### src/rtl/crc16_tx_framer.sv
// Byte-to-serial transmit framer: serializes payload MSB-first while feeding the
// external serial CRC-16 stage, then appends the captured CRC MSB-first.
module crc16_tx_framer #(
  parameter int unsigned MAX_BYTES = 256
) (
  input  logic        clk,
  input  logic        rst,
  input  logic [7:0]  s_data,
  input  logic        s_valid,
  input  logic        s_last,
  output logic        s_ready,
  output logic        crc_sync,
  output logic        crc_data,
  input  logic [15:0] crc_in,
  output logic        tx_bit,
  output logic        tx_valid,
  output logic        tx_sof,
  output logic        tx_eof,
  output logic [15:0] crc_out,
  output logic        err_underrun,
  output logic        err_len
);
  localparam int unsigned CNT_W = $clog2(MAX_BYTES + 1);

  typedef enum logic [2:0] {ST_IDLE, ST_SYNC, ST_DATA, ST_CAPT, ST_CRC} state_t;

  state_t           r_state;
  logic [7:0]       r_shift;
  logic             r_last;
  logic [CNT_W-1:0] r_bcnt;
  logic [3:0]       r_bitcnt;
  logic [15:0]      r_crc_sh;
  logic             r_s_ready;
  logic             r_crc_sync;
  logic             r_crc_data;
  logic             r_tx_bit;
  logic             r_tx_valid;
  logic             r_tx_sof;
  logic             r_tx_eof;
  logic [15:0]      r_crc_out;
  logic             r_err_underrun;
  logic             r_err_len;

  logic             w_accept;
  logic [CNT_W-1:0] w_bcnt_inc;
  logic             w_hit_max;
  logic             w_first_max;

  assign w_accept    = s_valid & r_s_ready;
  assign w_bcnt_inc  = r_bcnt + CNT_W'(1);
  assign w_hit_max   = (w_bcnt_inc == CNT_W'(MAX_BYTES));
  assign w_first_max = (CNT_W'(1) == CNT_W'(MAX_BYTES));

  // Outputs are registered: each edge loads the values shown in the following cycle.
  always_ff @(posedge clk or posedge rst) begin
    if (rst) begin
      r_state        <= ST_IDLE;
      r_shift        <= '0;
      r_last         <= 1'b0;
      r_bcnt         <= '0;
      r_bitcnt       <= '0;
      r_crc_sh       <= '0;
      r_s_ready      <= 1'b0;
      r_crc_sync     <= 1'b0;
      r_crc_data     <= 1'b0;
      r_tx_bit       <= 1'b0;
      r_tx_valid     <= 1'b0;
      r_tx_sof       <= 1'b0;
      r_tx_eof       <= 1'b0;
      r_crc_out      <= '0;
      r_err_underrun <= 1'b0;
      r_err_len      <= 1'b0;
    end else begin
      r_crc_sync     <= 1'b0;
      r_tx_sof       <= 1'b0;
      r_tx_eof       <= 1'b0;
      r_err_underrun <= 1'b0;
      r_err_len      <= 1'b0;
      case (r_state)
        ST_IDLE: begin
          r_s_ready <= 1'b1;
          if (w_accept) begin
            r_shift    <= s_data;
            r_last     <= s_last | w_first_max;
            r_err_len  <= ~s_last & w_first_max;
            r_bcnt     <= CNT_W'(1);
            r_s_ready  <= 1'b0;
            r_crc_sync <= 1'b1;
            r_state    <= ST_SYNC;
          end
        end
        ST_SYNC: begin
          r_state    <= ST_DATA;
          r_bitcnt   <= '0;
          r_tx_valid <= 1'b1;
          r_tx_bit   <= r_shift[7];
          r_crc_data <= r_shift[7];
          r_tx_sof   <= 1'b1;
          r_shift    <= {r_shift[6:0], 1'b0};
        end
        ST_DATA: begin
          if (r_bitcnt != 4'd7) begin
            r_bitcnt   <= r_bitcnt + 4'd1;
            r_tx_bit   <= r_shift[7];
            r_crc_data <= r_shift[7];
            r_shift    <= {r_shift[6:0], 1'b0};
            r_s_ready  <= (r_bitcnt == 4'd6) & ~r_last;
          end else if (r_last) begin
            r_state    <= ST_CAPT;
            r_tx_valid <= 1'b0;
            r_tx_bit   <= 1'b0;
            r_crc_data <= 1'b0;
          end else if (w_accept) begin
            // Next byte arrives on the bit-0 cycle so the bit stream stays contiguous.
            r_bitcnt   <= '0;
            r_tx_bit   <= s_data[7];
            r_crc_data <= s_data[7];
            r_shift    <= {s_data[6:0], 1'b0};
            r_last     <= s_last | w_hit_max;
            r_err_len  <= ~s_last & w_hit_max;
            r_bcnt     <= w_bcnt_inc;
            r_s_ready  <= 1'b0;
          end else begin
            r_state        <= ST_IDLE;
            r_err_underrun <= 1'b1;
            r_s_ready      <= 1'b1;
            r_tx_valid     <= 1'b0;
            r_tx_bit       <= 1'b0;
            r_crc_data     <= 1'b0;
          end
        end
        ST_CAPT: begin
          r_crc_out  <= crc_in;
          r_crc_sh   <= {crc_in[14:0], 1'b0};
          r_tx_bit   <= crc_in[15];
          r_tx_valid <= 1'b1;
          r_bitcnt   <= '0;
          r_state    <= ST_CRC;
        end
        ST_CRC: begin
          if (r_bitcnt != 4'd15) begin
            r_bitcnt <= r_bitcnt + 4'd1;
            r_tx_bit <= r_crc_sh[15];
            r_crc_sh <= {r_crc_sh[14:0], 1'b0};
            r_tx_eof <= (r_bitcnt == 4'd14);
          end else begin
            r_state    <= ST_IDLE;
            r_tx_valid <= 1'b0;
            r_tx_bit   <= 1'b0;
            r_s_ready  <= 1'b1;
          end
        end
        default: r_state <= ST_IDLE;
      endcase
    end
  end

  assign s_ready      = r_s_ready;
  assign crc_sync     = r_crc_sync;
  assign crc_data     = r_crc_data;
  assign tx_bit       = r_tx_bit;
  assign tx_valid     = r_tx_valid;
  assign tx_sof       = r_tx_sof;
  assign tx_eof       = r_tx_eof;
  assign crc_out      = r_crc_out;
  assign err_underrun = r_err_underrun;
  assign err_len      = r_err_len;
endmodule

### config.mk
export PLATFORM = ihp-sg13g2
export DESIGN_NAME = crc16_tx_framer
export DESIGN_NICKNAME = d
export VERILOG_FILES = /design/src/rtl/crc16_tx_framer.sv
export SDC_FILE = /design/constraint.sdc
export NUM_CORES = 1
export LEC_CHECK = 0
export BUFFER_PORTS_ARGS = -buffer_cell sg13g2_buf_2
export CAP_MARGIN = 15
export CORE_MARGIN = 18
export CORE_UTILIZATION = 55
export CTS_CLUSTER_DIAMETER = 120
export DETAILED_ROUTE_END_ITERATION = 7
export PLACE_DENSITY = 0.79
export SLEW_MARGIN = 15
export SYNTH_ARGS = -nofsm -noshare
export SYNTH_HDL_FRONTEND = slang
export SYNTH_SLANG_ARGS = --single-unit
### constraint.sdc
create_clock -name clk -period 2.15 [get_ports clk]
set_input_delay 0.43 -clock clk [delete_from_list [all_inputs] [get_ports clk]]
set_output_delay 0.43 -clock clk [all_outputs]
set_load 0.03 [all_outputs]
==> results of run 1 <==
==> stage by stage <==
| stage | cells | setup slack [ps] | area [µm²] | utilization |
|---|---|---|---|---|
| 3_3_place_gp | 398 | 697 | 6380 | 0.609 |
| 4_1_cts | 430 | 665 | 6850 | 0.654 |
| 5_1_grt | 430 | 521 | 6850 | 0.654 |
| 6_report | 430 | 657 | 6850 | 0.654 |
| 2_1_floorplan | 335 | 375 | 5880 | - |
| 3_5_place_dp | 398 | 677 | 6380 | 0.609 |
==> cells in the mapped netlist (2+ instances only) <==
cell type / n / area share
sg13g2_nor2_2: 2 / 0.0037
sg13g2_a21o_1: 3 / 0.0065
sg13g2_and4_1: 4 / 0.0099
sg13g2_nor4_1: 3 / 0.0056
sg13g2_nor2b_1: 3 / 0.0046
sg13g2_nand2_2: 2 / 0.0037
sg13g2_nand3b_1: 3 / 0.0065
sg13g2_nand2_1: 18 / 0.022
sg13g2_inv_1: 14 / 0.013
sg13g2_buf_1: 7 / 0.0086
sg13g2_nand2b_1: 7 / 0.011
sg13g2_and3_1: 3 / 0.0065
sg13g2_a22oi_1: 12 / 0.022
sg13g2_nor3_1: 4 / 0.0062
sg13g2_mux2_1: 26 / 0.080
sg13g2_buf_2: 7 / 0.011
sg13g2_o21ai_1: 40 / 0.062
sg13g2_buf_4: 5 / 0.012
sg13g2_and2_1: 21 / 0.032
sg13g2_a21oi_1: 40 / 0.062
sg13g2_nor2_1: 30 / 0.037
sg13g2_nand3_1: 7 / 0.011
sg13g2_dfrbpq_1: 65 / 0.54
==> tightest hold or removal path: cells and delay by family <==
| family | cells | cell delay [ps] |
|---|---|---|
| compound gates | 1 | 40 |
| buf+inv | 1 | 60 |
| simple gates | 1 | 50 |
==> routing by layer <==
layer,up-vias,track usage
Metal5,-,0
Metal4,2,0.00121
Metal3,91,0.118
Metal2,1203,0.190
Metal1,1401,-
==> cell type report <==
type / instances / area (µm²)
clock buffer: 17 / 392
clock inverter: 15 / 81.6
fill: 524 / 3630
inverter: 15 / 83.5
multi-input combinational: 236 / 2420
sequential: 65 / 3180
timing repair buffer: 82 / 691
==> worst paths after layout <==
path                                    from      endpoint  slack, ps  cells past startpoint
worst max-delay path              r_state[2]     r_bcnt[5]        660                      8
worst min-delay path               crc_in[0]    crc_out[0]        280                      3
worst max register to register    r_state[2]     r_bcnt[5]        660                      8
worst min register to register  r_crc_sh[12]  r_crc_sh[12]        300                      2
max in group asynchronous                rst   r_bitcnt[3]       1250                      4
min in group asynchronous                rst     r_bcnt[3]        340                      2
==> registers in the layout (all words and copies together), names as in the netlist <==
name and count:
r_crc_sh 15, r_state 3, err_len 1, tx_eof 1
tx_bit 1, tx_sof 1, err_underrun 1, tx_valid 1
r_last 1, r_shift 8, crc_out 16, s_ready 1
crc_sync 1, crc_data 1, r_bcnt 9, r_bitcnt 4
==> kinds of logic (layout without fill, tap and decap cells) <==
| kind of cell | count (synthesis) | after routing |
|---|---|---|
| flip-flops | 65 | 65 |
| buffers and inverters | 34 | 129 |
| XOR/XNOR | 1 | 1 |
| multiplexers | 26 | 26 |
| AO/OA/AOI/OAI | 97 | 97 |
| AND/OR/NAND/NOR | 112 | 112 |
==> cell usage in the layout (no fill, tap or decap), types with 2 or more instances in the layout <==
cell and count:
sg13g2_nand2_2 2, sg13g2_nor3_1 4, sg13g2_nand2b_1 7, sg13g2_and3_1 3
sg13g2_nor2_1 30, sg13g2_and2_1 21, sg13g2_mux2_1 26, sg13g2_buf_8 16
sg13g2_a21oi_1 40, sg13g2_nor4_1 3, sg13g2_nor2_2 2, sg13g2_a22oi_1 12
sg13g2_buf_1 29, sg13g2_dfrbpq_1 65, sg13g2_nand3_1 7, sg13g2_buf_2 53
sg13g2_inv_1 29, sg13g2_nand3b_1 3, sg13g2_nor2b_1 3, sg13g2_and4_1 4
sg13g2_nand2_1 18, sg13g2_a21o_1 3, sg13g2_o21ai_1 40
==> power by group <==
part	total, mW	switching, mW	internal [mW]
sequential	2.48	0.193	2.29
combinational	1.43	0.816	0.614
clock	0.940	0.359	0.581
==> flow_summary.json, run 1 <==
{
  "grt_pass1_wl_um": 16400,
  "die_x_um": 139,
  "port_buffers": 52,
  "critical_path_peak_fanout": 8,
  "synth_simple_gate_area_frac": 0.172,
  "worst_hold_check_slack_ps": 278,
  "crit_path_cell_trace": "buf_1, buf_1, nor2_2, nand2_1, nor3_2, buf_1, nand3_1, o21ai_1",
  "areaGrowthSynthToFinish_pct": 16.6,
  "die_height_um": 139,
  "postCtsHoldBufs": 0,
  "setup_total_negative_slack_ps": 0,
  "total_die_area_mm2": 0.0194,
  "max_freq_ghz": 0.670,
  "drv_fanout": 1,
  "cts_made_buffers": 17,
  "h-tree-depth": 4,
  "timing.critical_path.slowest_cell_delay_ps": 220,
  "synthesized_nets": 363,
  "post-dp-hpwl_um": 7720,
  "placement_rows": 27,
  "vdd_drop_max_uv": 6060,
  "rsz0062_at_grt": "false",
  "firstDrtPassIters": 5,
  "layout_cell_share_with_drive_strength_beyond_1": 0.181,
  "wl_per_cell_um": 23.6,
  "worst_setup_hold_path_clk_slew_ps": 30,
  "synth.area.mux_share": 0.0803,
  "initial_core_util": 0.560,
  "tritoncts_num_sinks": 65,
  "drt_iter0_drcs": 223,
  "detail_route.wirelength.metal2_um": 5160,
  "avgViaCountPerCell": 6.27,
  "power.static_leakage_nw": 267,
  "tritoncts": "done",
  "hold_violations": 0,
  "syn-mean-instance-area_um2": 17.5,
  "detail-route-antenna-nets": 0,
  "yosys_most_used_dff": "sg13g2_dfrbpq_1",
  "cts_resized": 0,
  "run_status": "finished with violations",
  "setup_viol": 0,
  "yosysWarnings": 1,
  "fin_total_pwr_mw": 4.85,
  "layout.nets": 445,
  "place_congestion": 0.477,
  "seq_area_frac_synth": 0.542,
  "timing.clock.skew_ps": 4.40,
  "antennaDiodeCount": 0,
  "insertion_delay_ps": 330,
  "cts.repair_timing.setup_buffer_count": 0,
  "cts_root_buf": "sg13g2_buf_4",
  "syn-cell-area_mm2": 0.00588,
  "critPathMostFrequentCell": "sg13g2_buf_1",
  "route.vias.total": 2697,
  "final_period_minus_worst_setup_slack_ps": 1490,
  "worstPathBufferInverterCount": 3,
  "synth_cells": 335,
  "placeableCoreArea_mm2": 0.0105,
  "synth.ff_latch_count": 65,
  "grt_pass1_vias": 2692,
  "finalWirelength_um": 10100,
  "hold_path.class": "input port to flop",
  "design.portCount": 53,
  "synth_comb_area_leader": "simple AND/OR/NAND/NOR gates",
  "critical_path_arrival_ps": 1700,
  "grt_usage": 0.0752,
  "detail_route.drc_violations": 0,
  "crit_slowest_cell": "sg13g2_dfrbpq_1",
  "synth-compound-area-share": 0.157,
  "timing.critical_path.max_delay_family": "simple AND/OR/NAND/NOR gates",
  "top_layer": "Metal5",
  "grt_start_max_net_pins": 17,
  "timing.final.max_slew_violations": 0,
  "timing.setup.critical_path_class": "flop to flop",
  "worst_setup_path_end_kind": "flop",
  "drv_cap": 0,
  "power.density_cell_area_mw_per_mm2": 708,
  "cp_data_required_time_ps": 2360,
  "globalRoute.totalOverflow": 0,
  "tightestPinTransition_ps": 361,
  "synth_cell_types": 32,
  "clock_tree.buffer_depth": 2,
  "failing_checks": "max-fanout violations",
  "routed-wl-metal4_um": 390,
  "finalCritPeriodShare": 0.694,
  "detailroute.wirelength.metal3_um": 4590,
  "worst_setup_path_start_kind": "flop",
  "yosys.area_share.xor_xnor": 0.00247,
  "max-slew-margin-rel": 0.856,
  "floorplan.tapcells": 0,
  "antenna_violations_before_repair": 0
}
Power figures use the tool's default switching activity.
==> run 2, diff against run 1 <==
==> constraint.sdc (replaced) <==
create_clock -name clk -period 1.55 [get_ports clk]
set_input_delay 0.31 -clock clk [delete_from_list [all_inputs] [get_ports clk]]
set_output_delay 0.31 -clock clk [all_outputs]
set_load 0.03 [all_outputs]
==> flow_summary.json, run 2 (synthesis results as in run 1) <==
{
  "run_status": "finished with violations",
  "failing_checks": "max-fanout violations",
  "finalCritPeriodShare": 0.872,
  "layout.nets": 454,
  "worst_setup_path_end_kind": "flop",
  "placeableCoreArea_mm2": 0.0105,
  "post-dp-hpwl_um": 8110,
  "critical_path_arrival_ps": 1570,
  "worst_hold_path.endpoint": "crc_out[0]",
  "cts.repair_timing.setup_buffer_count": 0,
  "setup_viol": 0,
  "drv_fanout": 1,
  "design.portCount": 53,
  "hold_path.class": "input port to flop",
  "grt_pass1_wl_um": 17100,
  "final_common_cell": "sg13g2_dfrbpq_1",
  "dp_slack_ps": 238,
  "tritoncts": "done",
  "antennaDiodeCount": 0,
  "antenna_violations_before_repair": 0,
  "grt_start_max_net_pins": 17,
  "worst_hold_startpoint": "crc_in[0]",
  "drt_iter0_drcs": 262,
  "fin_ws_ps": 199,
  "die_x_um": 139,
  "power.static_leakage_nw": 271,
  "port_buffers": 52,
  "largest_reg_flops": 16,
  "clock_tree.buffer_depth": 2,
  "critical_path_peak_fanout": 7,
  "hold_violations": 0,
  "detail_route.drc_violations": 0,
  "die_height_um": 139,
  "cts_made_buffers": 17,
  "insertion_delay_ps": 340,
  "wl_per_cell_um": 24.2,
  "finalWirelength_um": 10600,
  "power.density_cell_area_mw_per_mm2": 978,
  "seqCellArea_mm2": 0.00318,
  "tightestPinTransition_ps": 363,
  "rsz0062_at_grt": "false",
  "ff2ff_setup_slack_ps": 200,
  "power.internal_mw": 4.85,
  "cts_resized": 0,
  "timing.clock.skew_ps": 10.1,
  "length_in_cells_of_the_worst_reg_to_reg_path": 6,
  "detail-route-antenna-nets": 0,
  "cp_data_required_time_ps": 1770,
  "grt_pass1_vias": 2796,
  "vdd_drop_max_uv": 13800,
  "clock_power_share": 0.192,
  "avgViaCountPerCell": 6.14,
  "r2r_start": "r_bitcnt[0]",
  "tritoncts_num_sinks": 65,
  "final.fill_count": 499,
  "multi_input_comb_area_mm2": 0.00242,
  "grt_usage": 0.0786,
  "cts_root_buf": "sg13g2_buf_4",
  "top_layer": "Metal4",
  "detailroute.wirelength.metal3_um": 4640,
  "routed-wl-metal4_um": 304,
  "floorplan.tapcells": 0,
  "comb_power_share": 0.299,
  "layout_cell_share_with_drive_strength_beyond_1": 0.185,
  "regToRegEndpoint": "r_shift[3]",
  "worst_setup_path_start_kind": "flop",
  "h-tree-depth": 4,
  "critPathLaunch": "r_bitcnt[0]",
  "detail_route.wirelength.metal2_um": 5700,
  "drv_cap": 0,
  "areaGrowthSynthToFinish_pct": 17.9,
  "route.vias.total": 2697,
  "place_congestion": 0.476,
  "final_period_minus_worst_setup_slack_ps": 1350,
  "layout.cells.non_filler": 439,
  "place.detailed.instances": 407,
  "globalRoute.totalOverflow": 0,
  "timing.setup.critical_path_class": "flop to flop",
  "fin_area_mm2": 0.00692,
  "sw_frac_of_total": 0.284,
  "total_die_area_mm2": 0.0194,
  "max_freq_ghz": 0.740,
  "net_switching_component_of_the_power_mw": 1.92,
  "firstDrtPassIters": 4,
  "worst_setup_hold_path_clk_slew_ps": 40,
  "post_dp_cell_area_mm2": 0.00645,
  "postCtsHoldBufs": 0,
  "initial_core_util": 0.560,
  "timing.final.max_slew_violations": 0,
  "layout_common_cells": "sg13g2_dfrbpq_1 (65), sg13g2_buf_2 (55), sg13g2_a21oi_1 (40), sg13g2_o21ai_1 (40), sg13g2_buf_1 (36)",
  "placement_rows": 27,
  "power.sequential.fraction": 0.509,
  "setup_total_negative_slack_ps": 0,
  "max-slew-margin-rel": 0.855,
  "timing.hold.worst_path_depth": 3
}
-- run 2: worst max-delay path by stage --
| stage | slack, ps | to | cells past startpoint |
|---|---|---|---|
| finish | 200 | r_shift[3] | 6 |
| global route | 90 | r_shift[1] | 6 |
| CTS | 220 | r_shift[3] | 6 |
| detailed placement | 240 | r_shift[3] | 6 |
| global placement | 270 | r_shift[1] | 5 |
| floorplan | 470 | crc_data | 1 |
-- run 2: worst max-delay path: stages (launching register included) --
cell and delay [ps]:
sg13g2_dfrbpq_1 210, sg13g2_buf_1 150, sg13g2_and3_1 190, sg13g2_nand2_2 120, sg13g2_a21oi_1 310, sg13g2_o21ai_1 120, sg13g2_mux2_1 130
-- run 2: final cells by class --
class / count / area share
multi-input combinational: 236 / 0.350
clock inverter: 15 / 0.0118
timing repair buffer: 91 / 0.110
clock buffer: 17 / 0.0566
sequential: 65 / 0.460
inverter: 15 / 0.0123
-- run 2: layer usage --
layer   vias up  GRT usage
Metal1     1415          -
Metal2     1231      0.203
Metal3       51      0.120
Metal4        0    0.00194
Metal5        -          0
-- run 2: power by group through the flow --
stage / Sequential [mW] / Clock, mW / Combinational, mW
floorplan: 3.63 / 0 / 1.29
global placement: 3.45 / 0 / 1.96
detailed placement: 3.47 / 0 / 2.01
CTS: 3.45 / 1.32 / 2.03
global route: 3.50 / 1.40 / 2.24
finish: 3.45 / 1.30 / 2.02
-- run 2: through the flow --
| stage | util | power, mW | hold slack [ps] |
|---|---|---|---|
| floorplan | - | 4.92 | 270 |
| global placement | 0.615 | 5.41 | 284 |
| finish | 0.660 | 6.77 | 162 |
| CTS | 0.660 | 6.80 | 160 |
| global route | 0.660 | 7.14 | 145 |
| detailed placement | 0.615 | 5.48 | 290 |
==> run 3, diff against run 2 <==
--- a/config.mk
+++ b/config.mk
@@ -8,10 +8,9 @@
 export BUFFER_PORTS_ARGS = -buffer_cell sg13g2_buf_2
 export CAP_MARGIN = 15
 export CORE_MARGIN = 18
-export CORE_UTILIZATION = 55
+export CORE_UTILIZATION = 40
 export CTS_CLUSTER_DIAMETER = 120
 export DETAILED_ROUTE_END_ITERATION = 7
-export PLACE_DENSITY = 0.79
 export SLEW_MARGIN = 15
 export SYNTH_ARGS = -nofsm -noshare
 export SYNTH_HDL_FRONTEND = slang
==> flow_summary.json, run 3 (synthesis results as in run 1) <==
{
  "grt_pass1_wl_um": 17800,
  "power.density_cell_area_mw_per_mm2": 979,
  "port_buffers": 52,
  "total_die_area_mm2": 0.0247,
  "hold_path.class": "input port to flop",
  "cts_made_buffers": 17,
  "grt_usage": 0.0631,
  "antenna_violations_before_repair": 0,
  "routed-wl-metal4_um": 440,
  "drv_fanout": 1,
  "firstDrtPassIters": 4,
  "critical_path_arrival_ps": 1510,
  "timing.hold.worst_path_depth": 3,
  "placement_rows": 31,
  "placeableCoreArea_mm2": 0.0141,
  "timing.final.max_slew_violations": 0,
  "failing_checks": "max-fanout violations",
  "h-tree-depth": 4,
  "floorplan.tapcells": 0,
  "cts.repair_timing.setup_buffer_count": 0,
  "drv_cap": 0,
  "layout.cells.non_filler": 437,
  "worst_setup_hold_path_clk_slew_ps": 30,
  "tightestPinTransition_ps": 350,
  "max-slew-margin-rel": 0.860,
  "detail_route.drc_violations": 0,
  "final_common_cell": "sg13g2_dfrbpq_1",
  "die_x_um": 157,
  "run_status": "finished with violations",
  "worst_setup_path_end_kind": "flop",
  "clock_tree.buffer_depth": 2,
  "antennaDiodeCount": 0,
  "areaGrowthSynthToFinish_pct": 17.7,
  "timing.setup.critical_path_class": "flop to flop",
  "post-dp-hpwl_um": 8170,
  "setup_viol": 0,
  "power.static_leakage_nw": 487,
  "place.detailed.instances": 405,
  "tritoncts_num_sinks": 65,
  "critical_path_peak_fanout": 8,
  "finalWirelength_um": 10800,
  "detailroute.wirelength.metal3_um": 4830,
  "design.portCount": 53,
  "layout_common_cells": "sg13g2_dfrbpq_1 (65), sg13g2_buf_2 (57), sg13g2_a21oi_1 (40), sg13g2_o21ai_1 (40), sg13g2_buf_1 (32)",
  "length_in_cells_of_the_worst_reg_to_reg_path": 5,
  "tritoncts": "done",
  "finalCritPeriodShare": 0.843,
  "insertion_delay_ps": 330,
  "route.vias.total": 2697,
  "layout.nets": 452,
  "layout_cell_share_with_drive_strength_beyond_1": 0.190,
  "cts_root_buf": "sg13g2_buf_4",
  "final.fill_count": 829,
  "detail_route.wirelength.metal2_um": 5510,
  "drt_iter0_drcs": 113,
  "initial_core_util": 0.416,
  "timing.clock.skew_ps": 10.6,
  "rsz0062_at_grt": "false",
  "cts_resized": 0,
  "setup_total_negative_slack_ps": 0,
  "largest_reg_flops": 16,
  "place_congestion": 0.469,
  "max_freq_ghz": 0.766,
  "avgViaCountPerCell": 6.17,
  "vdd_drop_max_uv": 9200,
  "cp_data_required_time_ps": 1760,
  "worst_setup_path_start_kind": "flop",
  "hold_violations": 0,
  "die_height_um": 157,
  "grt_start_max_net_pins": 17,
  "detail-route-antenna-nets": 0,
  "postCtsHoldBufs": 0,
  "globalRoute.totalOverflow": 0,
  "grt_pass1_vias": 2789,
  "final_period_minus_worst_setup_slack_ps": 1310,
  "wl_per_cell_um": 24.7
}
## run 3: changes by cell type in the layout (fill, tap and decap cells not counted)
cell / previous run / this run
sg13g2_buf_2: 55 / 57
sg13g2_buf_1: 36 / 32
## run 3: worst paths after layout
check,slack (ps),startpoint,endpoint
min reg2reg,300,r_bcnt[6],r_bcnt[6]
max,240,r_bitcnt[1],r_shift[4]
max reg2reg,240,r_bitcnt[1],r_shift[4]
min in group asynchronous,220,rst,r_bcnt[7]
min,170,crc_in[0],crc_out[0]
max in group asynchronous,860,rst,crc_out[14]
## run 3: metrics by stage
| stage | utilization | setup WS [ps] | area (µm²) | power (mW) | hold WS [ps] |
|---|---|---|---|---|---|
| floorplan | - | 469 | 5880 | 4.92 | 270 |
| global placement | 0.456 | 241 | 6440 | 5.44 | 285 |
| detailed placement | 0.456 | 245 | 6440 | 5.48 | 293 |
| CTS | 0.490 | 236 | 6910 | 6.83 | 153 |
| global route | 0.490 | 93.5 | 6910 | 7.19 | 141 |
| finish | 0.490 | 244 | 6910 | 6.77 | 171 |
## run 3: power by group
part / internal, mW / total [mW] / switching (mW)
Sequential: 3.18 / 3.46 / 0.285
Combinational: 0.868 / 2.00 / 1.13
Clock: 0.805 / 1.30 / 0.499
Total: 4.85 / 6.77 / 1.91
## run 3: metal layers
layer,global-route usage,part of all wire
Metal5,0,0
Metal4,0,0.041
Metal3,0.102,0.45
Metal2,0.157,0.51
## run 3: area by class of cell
| class | count | area [µm²] | area share |
|---|---|---|---|
| clock inverter | 15 | 81.6 | 0.0118 |
| timing repair buffer | 89 | 749 | 0.108 |
| multi-input combinational | 236 | 2420 | 0.350 |
| clock buffer | 17 | 392 | 0.0567 |
| inverter | 15 | 85.3 | 0.0123 |
| sequential | 65 | 3180 | 0.461 |
## run 3: worst max-delay path, cell delays in order (launching register included)
cell and delay [ps]:
sg13g2_dfrbpq_1 250, sg13g2_nand3_1 250, sg13g2_nor4_2 360, sg13g2_a22oi_1 150, sg13g2_o21ai_1 70, sg13g2_mux2_1 120
